### src/rtl/fx2_bus_scheduler_pkg.sv
// Shared types for the FX2 slave-FIFO bus scheduler.
// States, endpoint addresses and grant encoding.
package fx2_pkg;

  typedef enum logic [2:0] {
    S_IDLE,
    S_RX_SETUP,
    S_RX_READ,
    S_TX_SETUP,
    S_TX_WRITE,
    S_TX_PKTEND,
    S_TURN
  } fx2_state_e;

  typedef enum logic {
    GRANT_RX,
    GRANT_TX
  } grant_e;

  localparam logic [1:0] FX2_EP2_ADDR = 2'b00;
  localparam logic [1:0] FX2_EP6_ADDR = 2'b10;

endpackage

### src/rtl/fx2_bus_scheduler.sv
// Time-shares the FX2 slave-FIFO bus between EP2 reads and
// EP6 writes with round-robin grants and bounded bursts.
module fx2_bus_scheduler
  import fx2_pkg::*;
#(
  parameter int BURST_MAX = 256,
  parameter int CNT_W     = $clog2(BURST_MAX + 1)
) (
  input  logic        clk,
  input  logic        rst,
  input  logic        fx2_flaga,
  input  logic        fx2_flagd,
  output logic        fx2_slcs_n,
  output logic        fx2_slrd_n,
  output logic        fx2_sloe_n,
  output logic        fx2_slwr_n,
  output logic        fx2_pktend_n,
  output logic [1:0]  fx2_a,
  input  logic [15:0] fx2_db_in,
  output logic [15:0] fx2_db_out,
  output logic        fx2_db_oe,
  input  logic        rx_ready,
  output logic        rx_valid,
  output logic [15:0] rx_data,
  input  logic        tx_valid,
  input  logic [15:0] tx_data,
  input  logic        tx_last,
  output logic        tx_ready
);

  localparam logic [CNT_W-1:0] CNT_MAX = CNT_W'(BURST_MAX);

  fx2_state_e       state_q, state_d;
  grant_e           grant_q, grant_d;
  logic [CNT_W-1:0] cnt_q, cnt_d;
  logic             rd_fire;
  logic             wr_fire;
  logic             room;
  logic             rx_elig;
  logic             tx_elig;
  logic             pick_rx;
  logic             pick_tx;

  assign rx_elig = fx2_flaga & rx_ready;
  assign tx_elig = fx2_flagd & tx_valid;
  assign room    = cnt_q < CNT_MAX;

  // When both sides want the bus, the one not served last wins.
  assign pick_rx = rx_elig & (~tx_elig | (grant_q == GRANT_TX));
  assign pick_tx = tx_elig & (~rx_elig | (grant_q == GRANT_RX));

  assign fx2_slcs_n = rst;

  always_comb begin
    state_d      = state_q;
    grant_d      = grant_q;
    cnt_d        = cnt_q;
    rd_fire      = 1'b0;
    wr_fire      = 1'b0;
    fx2_slrd_n   = 1'b1;
    fx2_sloe_n   = 1'b1;
    fx2_slwr_n   = 1'b1;
    fx2_pktend_n = 1'b1;
    fx2_a        = FX2_EP2_ADDR;
    fx2_db_oe    = 1'b0;
    fx2_db_out   = '0;
    tx_ready     = 1'b0;
    unique case (state_q)
      S_IDLE: begin
        unique case (1'b1)
          pick_rx: begin
            state_d = S_RX_SETUP;
            grant_d = GRANT_RX;
            cnt_d   = '0;
          end
          pick_tx: begin
            state_d = S_TX_SETUP;
            grant_d = GRANT_TX;
            cnt_d   = '0;
          end
          default: ;
        endcase
      end
      S_RX_SETUP: begin
        fx2_sloe_n = 1'b0;
        state_d    = S_RX_READ;
      end
      S_RX_READ: begin
        fx2_sloe_n = 1'b0;
        rd_fire    = rx_elig & room;
        fx2_slrd_n = ~rd_fire;
        if (rd_fire) cnt_d = cnt_q + CNT_W'(1);
        else         state_d = S_TURN;
      end
      S_TX_SETUP: begin
        fx2_a     = FX2_EP6_ADDR;
        fx2_db_oe = 1'b1;
        state_d   = S_TX_WRITE;
      end
      S_TX_WRITE: begin
        fx2_a      = FX2_EP6_ADDR;
        fx2_db_oe  = 1'b1;
        fx2_db_out = tx_data;
        tx_ready   = fx2_flagd & room;
        wr_fire    = tx_valid & fx2_flagd & room;
        fx2_slwr_n = ~wr_fire;
        if (wr_fire) begin
          cnt_d = cnt_q + CNT_W'(1);
          if (tx_last) state_d = S_TX_PKTEND;
        end else begin
          state_d = S_TURN;
        end
      end
      S_TX_PKTEND: begin
        fx2_a        = FX2_EP6_ADDR;
        fx2_db_oe    = 1'b1;
        fx2_pktend_n = 1'b0;
        state_d      = S_TURN;
      end
      S_TURN:  state_d = S_IDLE;
      default: state_d = S_IDLE;
    endcase
  end

  always_ff @(posedge clk) begin
    if (rst) begin
      state_q  <= S_IDLE;
      grant_q  <= GRANT_TX;
      cnt_q    <= '0;
      rx_valid <= 1'b0;
      rx_data  <= '0;
    end else begin
      state_q  <= state_d;
      grant_q  <= grant_d;
      cnt_q    <= cnt_d;
      rx_valid <= rd_fire;
      if (rd_fire) rx_data <= fx2_db_in;
    end
  end

endmodule

### config.mk
export PLATFORM = asap7
export DESIGN_NAME = fx2_bus_scheduler
export DESIGN_NICKNAME = d
export VERILOG_FILES = /design/src/rtl/fx2_bus_scheduler_pkg.sv /design/src/rtl/fx2_bus_scheduler.sv
export SDC_FILE = /design/constraint.sdc
export NUM_CORES = 1
export LEC_CHECK = 0
export ABC_AREA = 1
export BUFFER_PORTS_ARGS = -buffer_cell BUFx2_ASAP7_75t_R
export CORE_MARGIN = 1
export CORE_UTILIZATION = 54
export CORNER = WC
export DETAILED_ROUTE_END_ITERATION = 8
export GPL_TIMING_DRIVEN = 0
export PLACE_DENSITY = 0.93
export SYNTH_ARGS = -nofsm -noshare
export SYNTH_HDL_FRONTEND = slang
export SYNTH_SLANG_ARGS = --single-unit
### constraint.sdc
# times in ps, capacitances in fF
create_clock -name clk -period 640 [get_ports clk]
set_input_delay 128 -clock clk [delete_from_list [all_inputs] [get_ports clk]]
set_output_delay 128 -clock clk [all_outputs]
set_load 1 [all_outputs]
==> report_table.html, run 1 <==
<table>
<tr><th>Metric</th><th>Value</th></tr>
<tr><th colspan="2">Outcome</th></tr>
<tr><td>Outcome</td><td>finished, final reports clean</td></tr>
<tr><th colspan="2">Power and ir drop</th></tr>
<tr><td>Leakage Power</td><td>486 nW</td></tr>
<tr><td>Max VDD drop</td><td>1.21 mV</td></tr>
<tr><td>Pwr dens</td><td>5040 nW/um^2</td></tr>
<tr><td>Final Total Pwr</td><td>0.172 mW</td></tr>
<tr><th colspan="2">Logic synthesis</th></tr>
<tr><td>Number of synthesized register bits</td><td>30</td></tr>
<tr><td>Mean instance size in the synthesized netlist</td><td>0.118 sq um</td></tr>
<tr><td>Number of different library cells in the post-synthesis netlist</td><td>26</td></tr>
<tr><td>Post-Synthesis Cells</td><td>223</td></tr>
<tr><td>Most frequent cells after synthesis</td><td>INVx1 (32), DFFHQNx1 (30), NAND2x1 (26)</td></tr>
<tr><td>Async SR Flop Fraction</td><td>0%</td></tr>
<tr><td>Cell with the most instances after synthesis</td><td>INVx1</td></tr>
<tr><td>Synthesized netlist net count</td><td>262</td></tr>
<tr><td>Largest cells by area after synthesis</td><td>DFFHQNx1 (33%), NAND2x1 (8.7%), OA211x2 (7.1%)</td></tr>
<tr><td>Prevailing post-synth register cell</td><td>DFFHQNx1</td></tr>
<tr><td>Most area-hungry cell type in the Yosys netlist</td><td>DFFHQNx1</td></tr>
<tr><td>Count of synthesis-stage warnings from yosys</td><td>1</td></tr>
<tr><td>Post-Synthesis Cell Area</td><td>26.2 sq um</td></tr>
<tr><td>Top-area cell type share of the netlist area</td><td>33.4%</td></tr>
<tr><td>Sequential share of the synthesized area</td><td>33.4%</td></tr>
<tr><th colspan="2">Global route</th></tr>
<tr><td>Wire length of the first global-routing pass</td><td>881 microns</td></tr>
<tr><td>Number of global-route vias before repair</td><td>2,029</td></tr>
<tr><td>GRT Overall Usage</td><td>8.69%</td></tr>
<tr><td>Total global routing overflow</td><td>0</td></tr>
<tr><td>Largest net degree at the start of global routing</td><td>11</td></tr>
<tr><th colspan="2">Worst hold path</th></tr>
<tr><td>Hold path cells</td><td>3</td></tr>
<tr><td>Hold EP</td><td>cnt_q[0]$_SDFFE_PP0P_</td></tr>
<tr><td>Path category of the worst min-delay check</td><td>in -&gt; reg</td></tr>
<tr><td>Hold Crit Start</td><td>rst</td></tr>
<tr><th colspan="2">STA</th></tr>
<tr><td>Peak clock frequency supported by timing</td><td>1.71 GHz</td></tr>
<tr><td>Post-Route Setup TNS</td><td>0 ps</td></tr>
<tr><td>Setup violators final</td><td>0</td></tr>
<tr><td>Final count of hold timing violations</td><td>0</td></tr>
<tr><td>Worst relative slew slack</td><td>71.3%</td></tr>
<tr><td>Skew final</td><td>7.42 ps</td></tr>
<tr><td>Worst hold margin</td><td>88.2 ps</td></tr>
<tr><td>RSZ-0062 raised after global routing</td><td>false</td></tr>
<tr><td>Final critical delay including setup and external delays</td><td>584 ps</td></tr>
<tr><td>Final clock period utilization by the worst path</td><td>91.2%</td></tr>
<tr><td>Number of max-slew violations in the final report</td><td>0</td></tr>
<tr><td>Worst Tran Pin Value</td><td>91.8 ps</td></tr>
<tr><th colspan="2">Place</th></tr>
<tr><td>Hpwl dp</td><td>439 microns</td></tr>
<tr><td>Standard cell area after detailed placement</td><td>33.4 sq um</td></tr>
<tr><td>Number of input and output port buffers inserted</td><td>79</td></tr>
<tr><td>GPL Wtd Cong</td><td>0.508</td></tr>
<tr><th colspan="2">Floorplan</th></tr>
<tr><td>Total Die Area</td><td>80.4 sq um</td></tr>
<tr><td>Number of I/O pins</td><td>81</td></tr>
<tr><td>Total core area</td><td>46.7 sq um</td></tr>
<tr><td>Initial Util</td><td>56.2%</td></tr>
<tr><td>Die width</td><td>8.97 microns</td></tr>
<tr><td>Core Rows</td><td>25</td></tr>
<tr><td>Die Ht</td><td>8.97 microns</td></tr>
<tr><th colspan="2">Worst setup path</th></tr>
<tr><td>Req. time, crit path</td><td>512 ps</td></tr>
<tr><td>Worst Path Class, Setup</td><td>reg -&gt; out</td></tr>
<tr><td>Crit path DAT</td><td>456 ps</td></tr>
<tr><td>List of cells traversed by the critical path</td><td>NAND2x1 -&gt; NOR2x1 -&gt; BUFx2 -&gt; BUFx2 -&gt; AND2x2 -&gt; BUFx2</td></tr>
<tr><td>Max FO, Critical Path</td><td>10</td></tr>
<tr><td>Beginning of the worst register-to-register path</td><td>state_q[2]$_SDFFE_PP0P_</td></tr>
<tr><td>Buffers &amp; Inverters on Critical Path</td><td>3</td></tr>
<tr><td>Reg-to-reg critical path endpoint</td><td>cnt_q[2]$_SDFFE_PP0P_</td></tr>
<tr><td>Crit path launch type</td><td>flop</td></tr>
<tr><td>Setup slack, reg-to-reg</td><td>227 ps</td></tr>
<tr><td>Most repeated library cell on the critical path</td><td>BUFx2</td></tr>
<tr><td>Number of cell instances on the worst register-to-register path</td><td>8</td></tr>
<tr><td>Kind of capture point of the worst setup path</td><td>output port</td></tr>
<tr><td>Standard cell with the maximum stage delay on the critical path</td><td>DFFHQNx1</td></tr>
<tr><td>Delay of the slowest cell on the worst path</td><td>117 ps</td></tr>
<tr><td>Kind of cell adding the most delay to the critical path</td><td>buffers and inverters</td></tr>
<tr><th colspan="2">Finish</th></tr>
<tr><td>Area added between synthesis and finish</td><td>29.9%</td></tr>
<tr><td>Final Cell Area</td><td>34.1 sq um</td></tr>
<tr><td>Fillers</td><td>230</td></tr>
<tr><td>Number of antenna repair diodes</td><td>0</td></tr>
<tr><td>Final #Nets</td><td>348</td></tr>
<tr><td>Share of layout cells above drive strength 1</td><td>53.2%</td></tr>
<tr><th colspan="2">Clock network</th></tr>
<tr><td>CTS Hold Buffers Added</td><td>0</td></tr>
<tr><td>Worst-Skew Late Latency</td><td>77 ps</td></tr>
<tr><td>Clock Tree Root</td><td>BUFx2</td></tr>
<tr><td>Post-CTS setup-driven buffer insertion count</td><td>0</td></tr>
<tr><td>Bufs on Longest Clock Path</td><td>2</td></tr>
<tr><td>Total number of H-tree levels</td><td>2</td></tr>
<tr><td>Number of cells upsized or downsized after cts</td><td>0</td></tr>
<tr><td>Post-CTS clock slew at the launch and capture registers of the worst setup and hold paths</td><td>49 ps</td></tr>
<tr><td>CTS tree</td><td>done</td></tr>
<tr><td>Number of buffers added by the clock tree synthesis step</td><td>5</td></tr>
<tr><td>Clock sink count</td><td>30</td></tr>
<tr><th colspan="2">Routing</th></tr>
<tr><td>Number of iterations in the first detailed-routing pass</td><td>4</td></tr>
<tr><td>Remaining antenna violation count after routing</td><td>0</td></tr>
<tr><td>Routed via count divided by cell count</td><td>5.78</td></tr>
<tr><td>Routed WL</td><td>535 microns</td></tr>
<tr><td>Final routed wire length divided by cell count</td><td>1.49 microns</td></tr>
<tr><td>Count of routing violations after the opening detailed-route iteration</td><td>49</td></tr>
<tr><td>Final routed DRC violation total</td><td>0</td></tr>
<tr><td>Total via count after detailed routing</td><td>2,079</td></tr>
<tr><th colspan="2">Run</th></tr>
<tr><td># Max-Cap Violations</td><td>0</td></tr>
</table>
==> where the power goes <==
part	switching (mW)	internal, mW
Clock	0.0160	0.00949
Combinational	0.0443	0.0413
Sequential	0.00586	0.0543
Total	0.0662	0.105
==> registers in the layout, indices dropped and copies added (netlist names) <==
signal,flops
state_q,3
rx_valid,1
cnt_q,9
grant_q,1
rx_data,16
==> cells by family (layout without fill, tap and decap cells) <==
group | count (synthesis) | in the layout | synth area share, %
AOI/OAI and AO/OA | 41 | 41 | 17.1
xor gates and xnor gates | 3 | 3 | 1.84
buffers and inverters | 61 | 148 | 14.8
DFF | 30 | 30 | 33.4
other | 1 | 1 | 0.167
and+or+nand+nor | 87 | 87 | 32.7
==> layout make-up <==
type | count | area, sq um | share of cell area, %
multi-input combinational | 131 | 13.5 | 39.8
sequential | 30 | 8.75 | 25.7
tap | 50 | 1.46 | 4.28
timing repair buffer | 79 | 5.76 | 16.9
inverter | 33 | 1.46 | 4.28
clock buffer | 6 | 0.481 | 1.41
buffer | 28 | 2.42 | 7.11
clock inverter | 2 | 0.146 | 0.428
tie | 1 | 0.0437 | 0.128
==> metal layers <==
layer | GRT usage [%] | wire length (microns) | up-vias
M7 | 0 | 0 | -
M6 | 0 | 0 | 0
M5 | 4.67 | 32 | 0
M4 | 3.93 | 73 | 37
M3 | 16.4 | 242 | 140
M2 | 17.6 | 187 | 1051
M1 | - | - | 851
==> worst max-delay path by stage <==
stage,startpoint,to,slack [ps],cells after the start
floorplan,state_q[0]$_SDFFE_PP0P_,fx2_db_out[10],200,5
global placement,state_q[0]$_SDFFE_PP0P_,fx2_db_out[14],156,6
detailed placement,state_q[0]$_SDFFE_PP0P_,fx2_db_out[8],149,6
CTS,state_q[0]$_SDFFE_PP0P_,fx2_db_out[10],54,6
global route,state_q[0]$_SDFFE_PP0P_,fx2_db_out[11],37,6
finish,state_q[0]$_SDFFE_PP0P_,fx2_db_out[10],56,6
==> stage by stage <==
| step | setup slack (ps) | utilization, % | cells |
|---|---|---|---|
| floorplan | 200 | - | 223 |
| global placement | 156 | 71.7 | 352 |
| detailed placement | 149 | 71.7 | 352 |
| CTS | 54.4 | 73.0 | 360 |
| global route | 37.0 | 73.0 | 360 |
| finish | 56.4 | 73.0 | 360 |
==> worst reg2reg max path: stages, from the launching register on <==
cell      delay (ps)
DFFHQNx1         120
NAND2x2           48
NOR2x2            41
NAND2x1           37
NAND2x2           23
NOR2x2            34
BUFx6f            45
AOI21x1           20
NOR2x1            23
==> layout by cell type, fill, tap and decap left out, drive strengths merged <==
master and n:
NAND2 29, INV 35, OAI21 1, OR4 1, AND3 3, AND4 1
XOR2 2, TIELO 1, OR3 1, AOI21 12, NAND3 7, XNOR2 1
BUF 113, AND2 21, DFFHQN 30, AOI22 1, OA211 16, NOR3 1
OR2 3, AO21 11, NOR2 20
Power figures use the tool's default switching activity.
==> inputs of run 2 (changes only) <==
ABC_AREA = default   (was 1)
==> run 2 against run 1 <==
Compared with the run above:
- cell area shrank 0.98%
- non-clock buffer count grew 10
- combinational power grew 3.1%
- clock power is essentially flat
- power shrank 0.89%
- synthesized cell count shrank 0.90%
- worst hold slack lost 6.6 ps
- clock skew grew 0.79 ps
- utilization shrank 0.15 points
- largest cell class unchanged
- maximum frequency grew 5.2%
- first-iteration DRC count shrank 63%
==> report_table.html, run 2 <==
<table>
<tr><th>Metric</th><th>Value</th></tr>
<tr><th colspan="2">Finish</th></tr>
<tr><td>Area added between synthesis and finish</td><td>30.3% (was 29.9%)</td></tr>
<tr><td>Number of antenna repair diodes</td><td>0 (unchanged)</td></tr>
<tr><td>Final #Nets</td><td>346 (was 348)</td></tr>
<tr><td>Number of flip-flops under the largest register name</td><td>16 (unchanged)</td></tr>
<tr><td>Top Registers</td><td>rx_data (16), cnt_q (9), state_q (3) (unchanged)</td></tr>
<tr><td>Top library cells by usage in the layout, fill and taps aside</td><td>BUFx2 (103), INVx1 (34), DFFHQNx1 (30) (was BUFx2 (98), INVx1 (32), DFFHQNx1 (30))</td></tr>
<tr><td>Register with the most flip-flops</td><td>rx_data (unchanged)</td></tr>
<tr><td>Leading cell type in the layout, fill and taps excluded</td><td>BUFx2 (unchanged)</td></tr>
<tr><td>Share of layout cells above drive strength 1</td><td>58.1% (was 53.2%)</td></tr>
<tr><th colspan="2">Logic synthesis</th></tr>
<tr><td>Number of synthesized register bits</td><td>30 (unchanged)</td></tr>
<tr><td>Most area-hungry cell type in the Yosys netlist</td><td>DFFHQNx1 (unchanged)</td></tr>
<tr><td>Prevailing post-synth register cell</td><td>DFFHQNx1 (unchanged)</td></tr>
<tr><td>Post-Synthesis Cells</td><td>221 (was 223)</td></tr>
<tr><td>Synthesized netlist net count</td><td>260 (was 262)</td></tr>
<tr><td>Count of synthesis-stage warnings from yosys</td><td>1 (unchanged)</td></tr>
<tr><td>Cell with the most instances after synthesis</td><td>INVx1 (unchanged)</td></tr>
<tr><td>Top-area cell type share of the netlist area</td><td>33.8% (was 33.4%)</td></tr>
<tr><td>Post-Synthesis Cell Area</td><td>25.9 sq um (was 26.2 sq um)</td></tr>
<tr><td>Number of different library cells in the post-synthesis netlist</td><td>26 (unchanged)</td></tr>
<tr><td>Largest cells by area after synthesis</td><td>DFFHQNx1 (34%), OA211x2 (9.0%), AND2x2 (7.1%) (was DFFHQNx1 (33%), NAND2x1 (8.7%), OA211x2 (7.1%))</td></tr>
<tr><td>Mean instance size in the synthesized netlist</td><td>0.117 sq um (was 0.118 sq um)</td></tr>
<tr><td>Async SR Flop Fraction</td><td>0% (unchanged)</td></tr>
<tr><td>Sequential share of the synthesized area</td><td>33.8% (was 33.4%)</td></tr>
<tr><td>Most frequent cells after synthesis</td><td>INVx1 (34), DFFHQNx1 (30), AND2x2 (21) (was INVx1 (32), DFFHQNx1 (30), NAND2x1 (26))</td></tr>
<tr><th colspan="2">Clock network</th></tr>
<tr><td>Number of buffers added by the clock tree synthesis step</td><td>5 (unchanged)</td></tr>
<tr><td>Clock Tree Root</td><td>BUFx2 (unchanged)</td></tr>
<tr><td>Total number of H-tree levels</td><td>2 (unchanged)</td></tr>
<tr><td>Worst-Skew Late Latency</td><td>76 ps (was 77 ps)</td></tr>
<tr><td>CTS Hold Buffers Added</td><td>0 (unchanged)</td></tr>
<tr><td>Bufs on Longest Clock Path</td><td>2 (unchanged)</td></tr>
<tr><td>Post-CTS setup-driven buffer insertion count</td><td>0 (unchanged)</td></tr>
<tr><td>Post-CTS clock slew at the launch and capture registers of the worst setup and hold paths</td><td>45 ps (was 49 ps)</td></tr>
<tr><td>Number of cells upsized or downsized after cts</td><td>0 (unchanged)</td></tr>
<tr><td>CTS tree</td><td>done (unchanged)</td></tr>
<tr><td>Clock sink count</td><td>30 (unchanged)</td></tr>
<tr><th colspan="2">Worst setup path</th></tr>
<tr><td>Worst Path Class, Setup</td><td>reg -&gt; out (unchanged)</td></tr>
<tr><td>Max FO, Critical Path</td><td>10 (unchanged)</td></tr>
<tr><td>Crit path launch type</td><td>flop (unchanged)</td></tr>
<tr><td>Beginning of the worst register-to-register path</td><td>cnt_q[8]$_SDFFE_PP0P_ (was state_q[2]$_SDFFE_PP0P_)</td></tr>
<tr><td>Kind of capture point of the worst setup path</td><td>output port (unchanged)</td></tr>
<tr><td>Timing startpoint of the critical path</td><td>state_q[2]$_SDFFE_PP0P_ (was state_q[0]$_SDFFE_PP0P_)</td></tr>
<tr><td>Crit path DAT</td><td>427 ps (was 456 ps)</td></tr>
<tr><td>Req. time, crit path</td><td>512 ps (about the same)</td></tr>
<tr><th colspan="2">Power and ir drop</th></tr>
<tr><td>Pwr dens</td><td>5050 nW/um^2 (was 5040 nW/um^2)</td></tr>
<tr><td>Max VDD drop</td><td>1.26 mV (was 1.21 mV)</td></tr>
<tr><td>Leakage Power</td><td>535 nW (was 486 nW)</td></tr>
<tr><th colspan="2">Floorplan</th></tr>
<tr><td>Number of I/O pins</td><td>81 (unchanged)</td></tr>
<tr><td>Core Rows</td><td>25 (unchanged)</td></tr>
<tr><td>Total core area</td><td>46.3 sq um (was 46.7 sq um)</td></tr>
<tr><td>Die width</td><td>8.92 microns (was 8.97 microns)</td></tr>
<tr><td>Total Die Area</td><td>79.6 sq um (was 80.4 sq um)</td></tr>
<tr><td>Initial Util</td><td>55.9% (was 56.2%)</td></tr>
<tr><td>Die Ht</td><td>8.92 microns (was 8.97 microns)</td></tr>
<tr><th colspan="2">Routing</th></tr>
<tr><td>Routed via count divided by cell count</td><td>5.72 (was 5.78)</td></tr>
<tr><td>M4 wire length</td><td>71 microns (was 73 microns)</td></tr>
<tr><td>WL M3</td><td>222 microns (was 242 microns)</td></tr>
<tr><td>Count of routing violations after the opening detailed-route iteration</td><td>18 (was 49)</td></tr>
<tr><td>Final routed wire length divided by cell count</td><td>1.41 microns (was 1.49 microns)</td></tr>
<tr><td>Routed WL</td><td>505 microns (was 535 microns)</td></tr>
<tr><td>Total via count after detailed routing</td><td>2,048 (was 2,079)</td></tr>
<tr><td>Max Used Layer</td><td>M5 (unchanged)</td></tr>
<tr><td>Number of iterations in the first detailed-routing pass</td><td>2 (was 4)</td></tr>
<tr><td>Final routed DRC violation total</td><td>0 (unchanged)</td></tr>
<tr><td>Wire length the detailed router placed on M2</td><td>177 microns (was 187 microns)</td></tr>
<tr><td>Remaining antenna violation count after routing</td><td>0 (unchanged)</td></tr>
<tr><th colspan="2">Place</th></tr>
<tr><td>Number of input and output port buffers inserted</td><td>79 (unchanged)</td></tr>
<tr><td>Hpwl dp</td><td>405 microns (was 439 microns)</td></tr>
<tr><td>GPL Wtd Cong</td><td>0.502 (was 0.508)</td></tr>
<tr><th colspan="2">Global route</th></tr>
<tr><td>Wire length of the first global-routing pass</td><td>803 microns (was 881 microns)</td></tr>
<tr><td>GRT Overall Usage</td><td>7.77% (was 8.69%)</td></tr>
<tr><td>Largest net degree at the start of global routing</td><td>11 (unchanged)</td></tr>
<tr><td>Number of global-route vias before repair</td><td>1,930 (was 2,029)</td></tr>
<tr><td>Total global routing overflow</td><td>0 (unchanged)</td></tr>
<tr><th colspan="2">STA</th></tr>
<tr><td>Number of max-slew violations in the final report</td><td>0 (unchanged)</td></tr>
<tr><td>Worst hold margin</td><td>81.6 ps (was 88.2 ps)</td></tr>
<tr><td>Worst relative slew slack</td><td>63.0% (was 71.3%)</td></tr>
<tr><td>Final clock period utilization by the worst path</td><td>86.7% (was 91.2%)</td></tr>
<tr><td>RSZ-0062 raised after global routing</td><td>false (unchanged)</td></tr>
<tr><td>Post-Route Setup TNS</td><td>0 ps (unchanged)</td></tr>
<tr><td>Skew final</td><td>8.21 ps (was 7.42 ps)</td></tr>
<tr><td>Peak clock frequency supported by timing</td><td>1.80 GHz (was 1.71 GHz)</td></tr>
<tr><td>Setup violators final</td><td>0 (unchanged)</td></tr>
<tr><td>Final critical delay including setup and external delays</td><td>555 ps (was 584 ps)</td></tr>
<tr><td>Worst Tran Pin Value</td><td>118 ps (was 91.8 ps)</td></tr>
<tr><td>Final count of hold timing violations</td><td>0 (unchanged)</td></tr>
<tr><th colspan="2">Run</th></tr>
<tr><td># Max-Cap Violations</td><td>0 (unchanged)</td></tr>
<tr><th colspan="2">Worst hold path</th></tr>
<tr><td>Hold Crit Start</td><td>rst (unchanged)</td></tr>
<tr><td>Path category of the worst min-delay check</td><td>in -&gt; reg (unchanged)</td></tr>
<tr><th colspan="2">Outcome</th></tr>
<tr><td>Outcome</td><td>finished, final reports clean (unchanged)</td></tr>
</table>
==> run 2: cell types whose count changed after synthesis, moves of 7 or more <==
| cell | previous run | this run |
|---|---|---|
| NAND2x1 | 26 | 18 |
| AO32x1 | 0 | 7 |
| NAND3x1 | 7 | 0 |
| BUFx6f | 3 | 10 |
| AND3x1 | 3 | 11 |
| AOI21x1 | 12 | 0 |
| NOR2x1 | 17 | 2 |
| OR3x1 | 1 | 9 |
==> run 2: routing by layer <==
| layer | global-route usage (%) | vias up |
|---|---|---|
| M5 | 3.46 | 0 |
| M6 | 0 | 0 |
| M4 | 3.25 | 45 |
| M3 | 14.9 | 136 |
| M1 | - | 867 |
| M7 | 0 | - |
| M2 | 16.3 | 1000 |
==> run 2: power breakdown <==
part           switching [mW]  leakage (nW)  total, mW  internal, mW
clock network          0.0158          8.72     0.0253       0.00949
logic                  0.0380           449     0.0887        0.0503
registers             0.00316          77.8     0.0562        0.0530
total                  0.0569           535      0.170         0.113
==> run 2: worst max-delay path, stage by stage (launching register included) <==
cell and delay [ps]:
DFFHQNx1 88, BUFx6f 40, INVx1 25, AND3x1 40, BUFx3 40, BUFx2 51, AND2x2 38, BUFx2 27
==> run 2: logic make-up after synthesis <==
kind of cell	after synthesis	synth area share, %
flip-flops	30	33.8
buffers and inverters	72	20.6
XOR/XNOR	3	1.86
other	1	0.169
AND/OR/NAND/NOR	72	25.5
AO/OA/AOI/OAI	43	18.1
==> run 2: path summary, 6_finish.rpt <==
| check | cells after the start | endpoint | slack, ps |
|---|---|---|---|
| worst max-delay path | 7 | fx2_db_out[6] | 85 |
| worst min-delay path | 2 | rx_valid$_SDFF_PP0_ | 82 |
| worst max register to register | 6 | cnt_q[1]$_SDFFE_PP0P_ | 232 |
| worst min register to register | 3 | cnt_q[6]$_SDFFE_PP0P_ | 135 |
==> run 2: area by class of cell <==
type,instances,area [sq um]
Timing Repair Buffer,79,5.76
Clock inverter,2,0.146
Clock buffer,6,0.481
Fill cell,253,12.6
Tie cell,1,0.0437
Sequential cell,30,8.75
Buffer,38,3.83
Tap cell,50,1.46
Multi-Input combinational cell,118,11.8
Inverter,34,1.49
==> run 2: through the flow <==
stage	std cells	setup WS (ps)	total power, mW	utilization, %	area (sq um)
2_1_floorplan	221	219	0.126	-	25.9
3_5_place_dp	350	166	0.147	71.5	33.1
4_1_cts	358	87.9	0.170	72.9	33.7
3_3_place_gp	350	167	0.145	71.5	33.1
5_1_grt	358	71.5	0.176	72.9	33.7
6_report	358	85.4	0.170	72.9	33.7
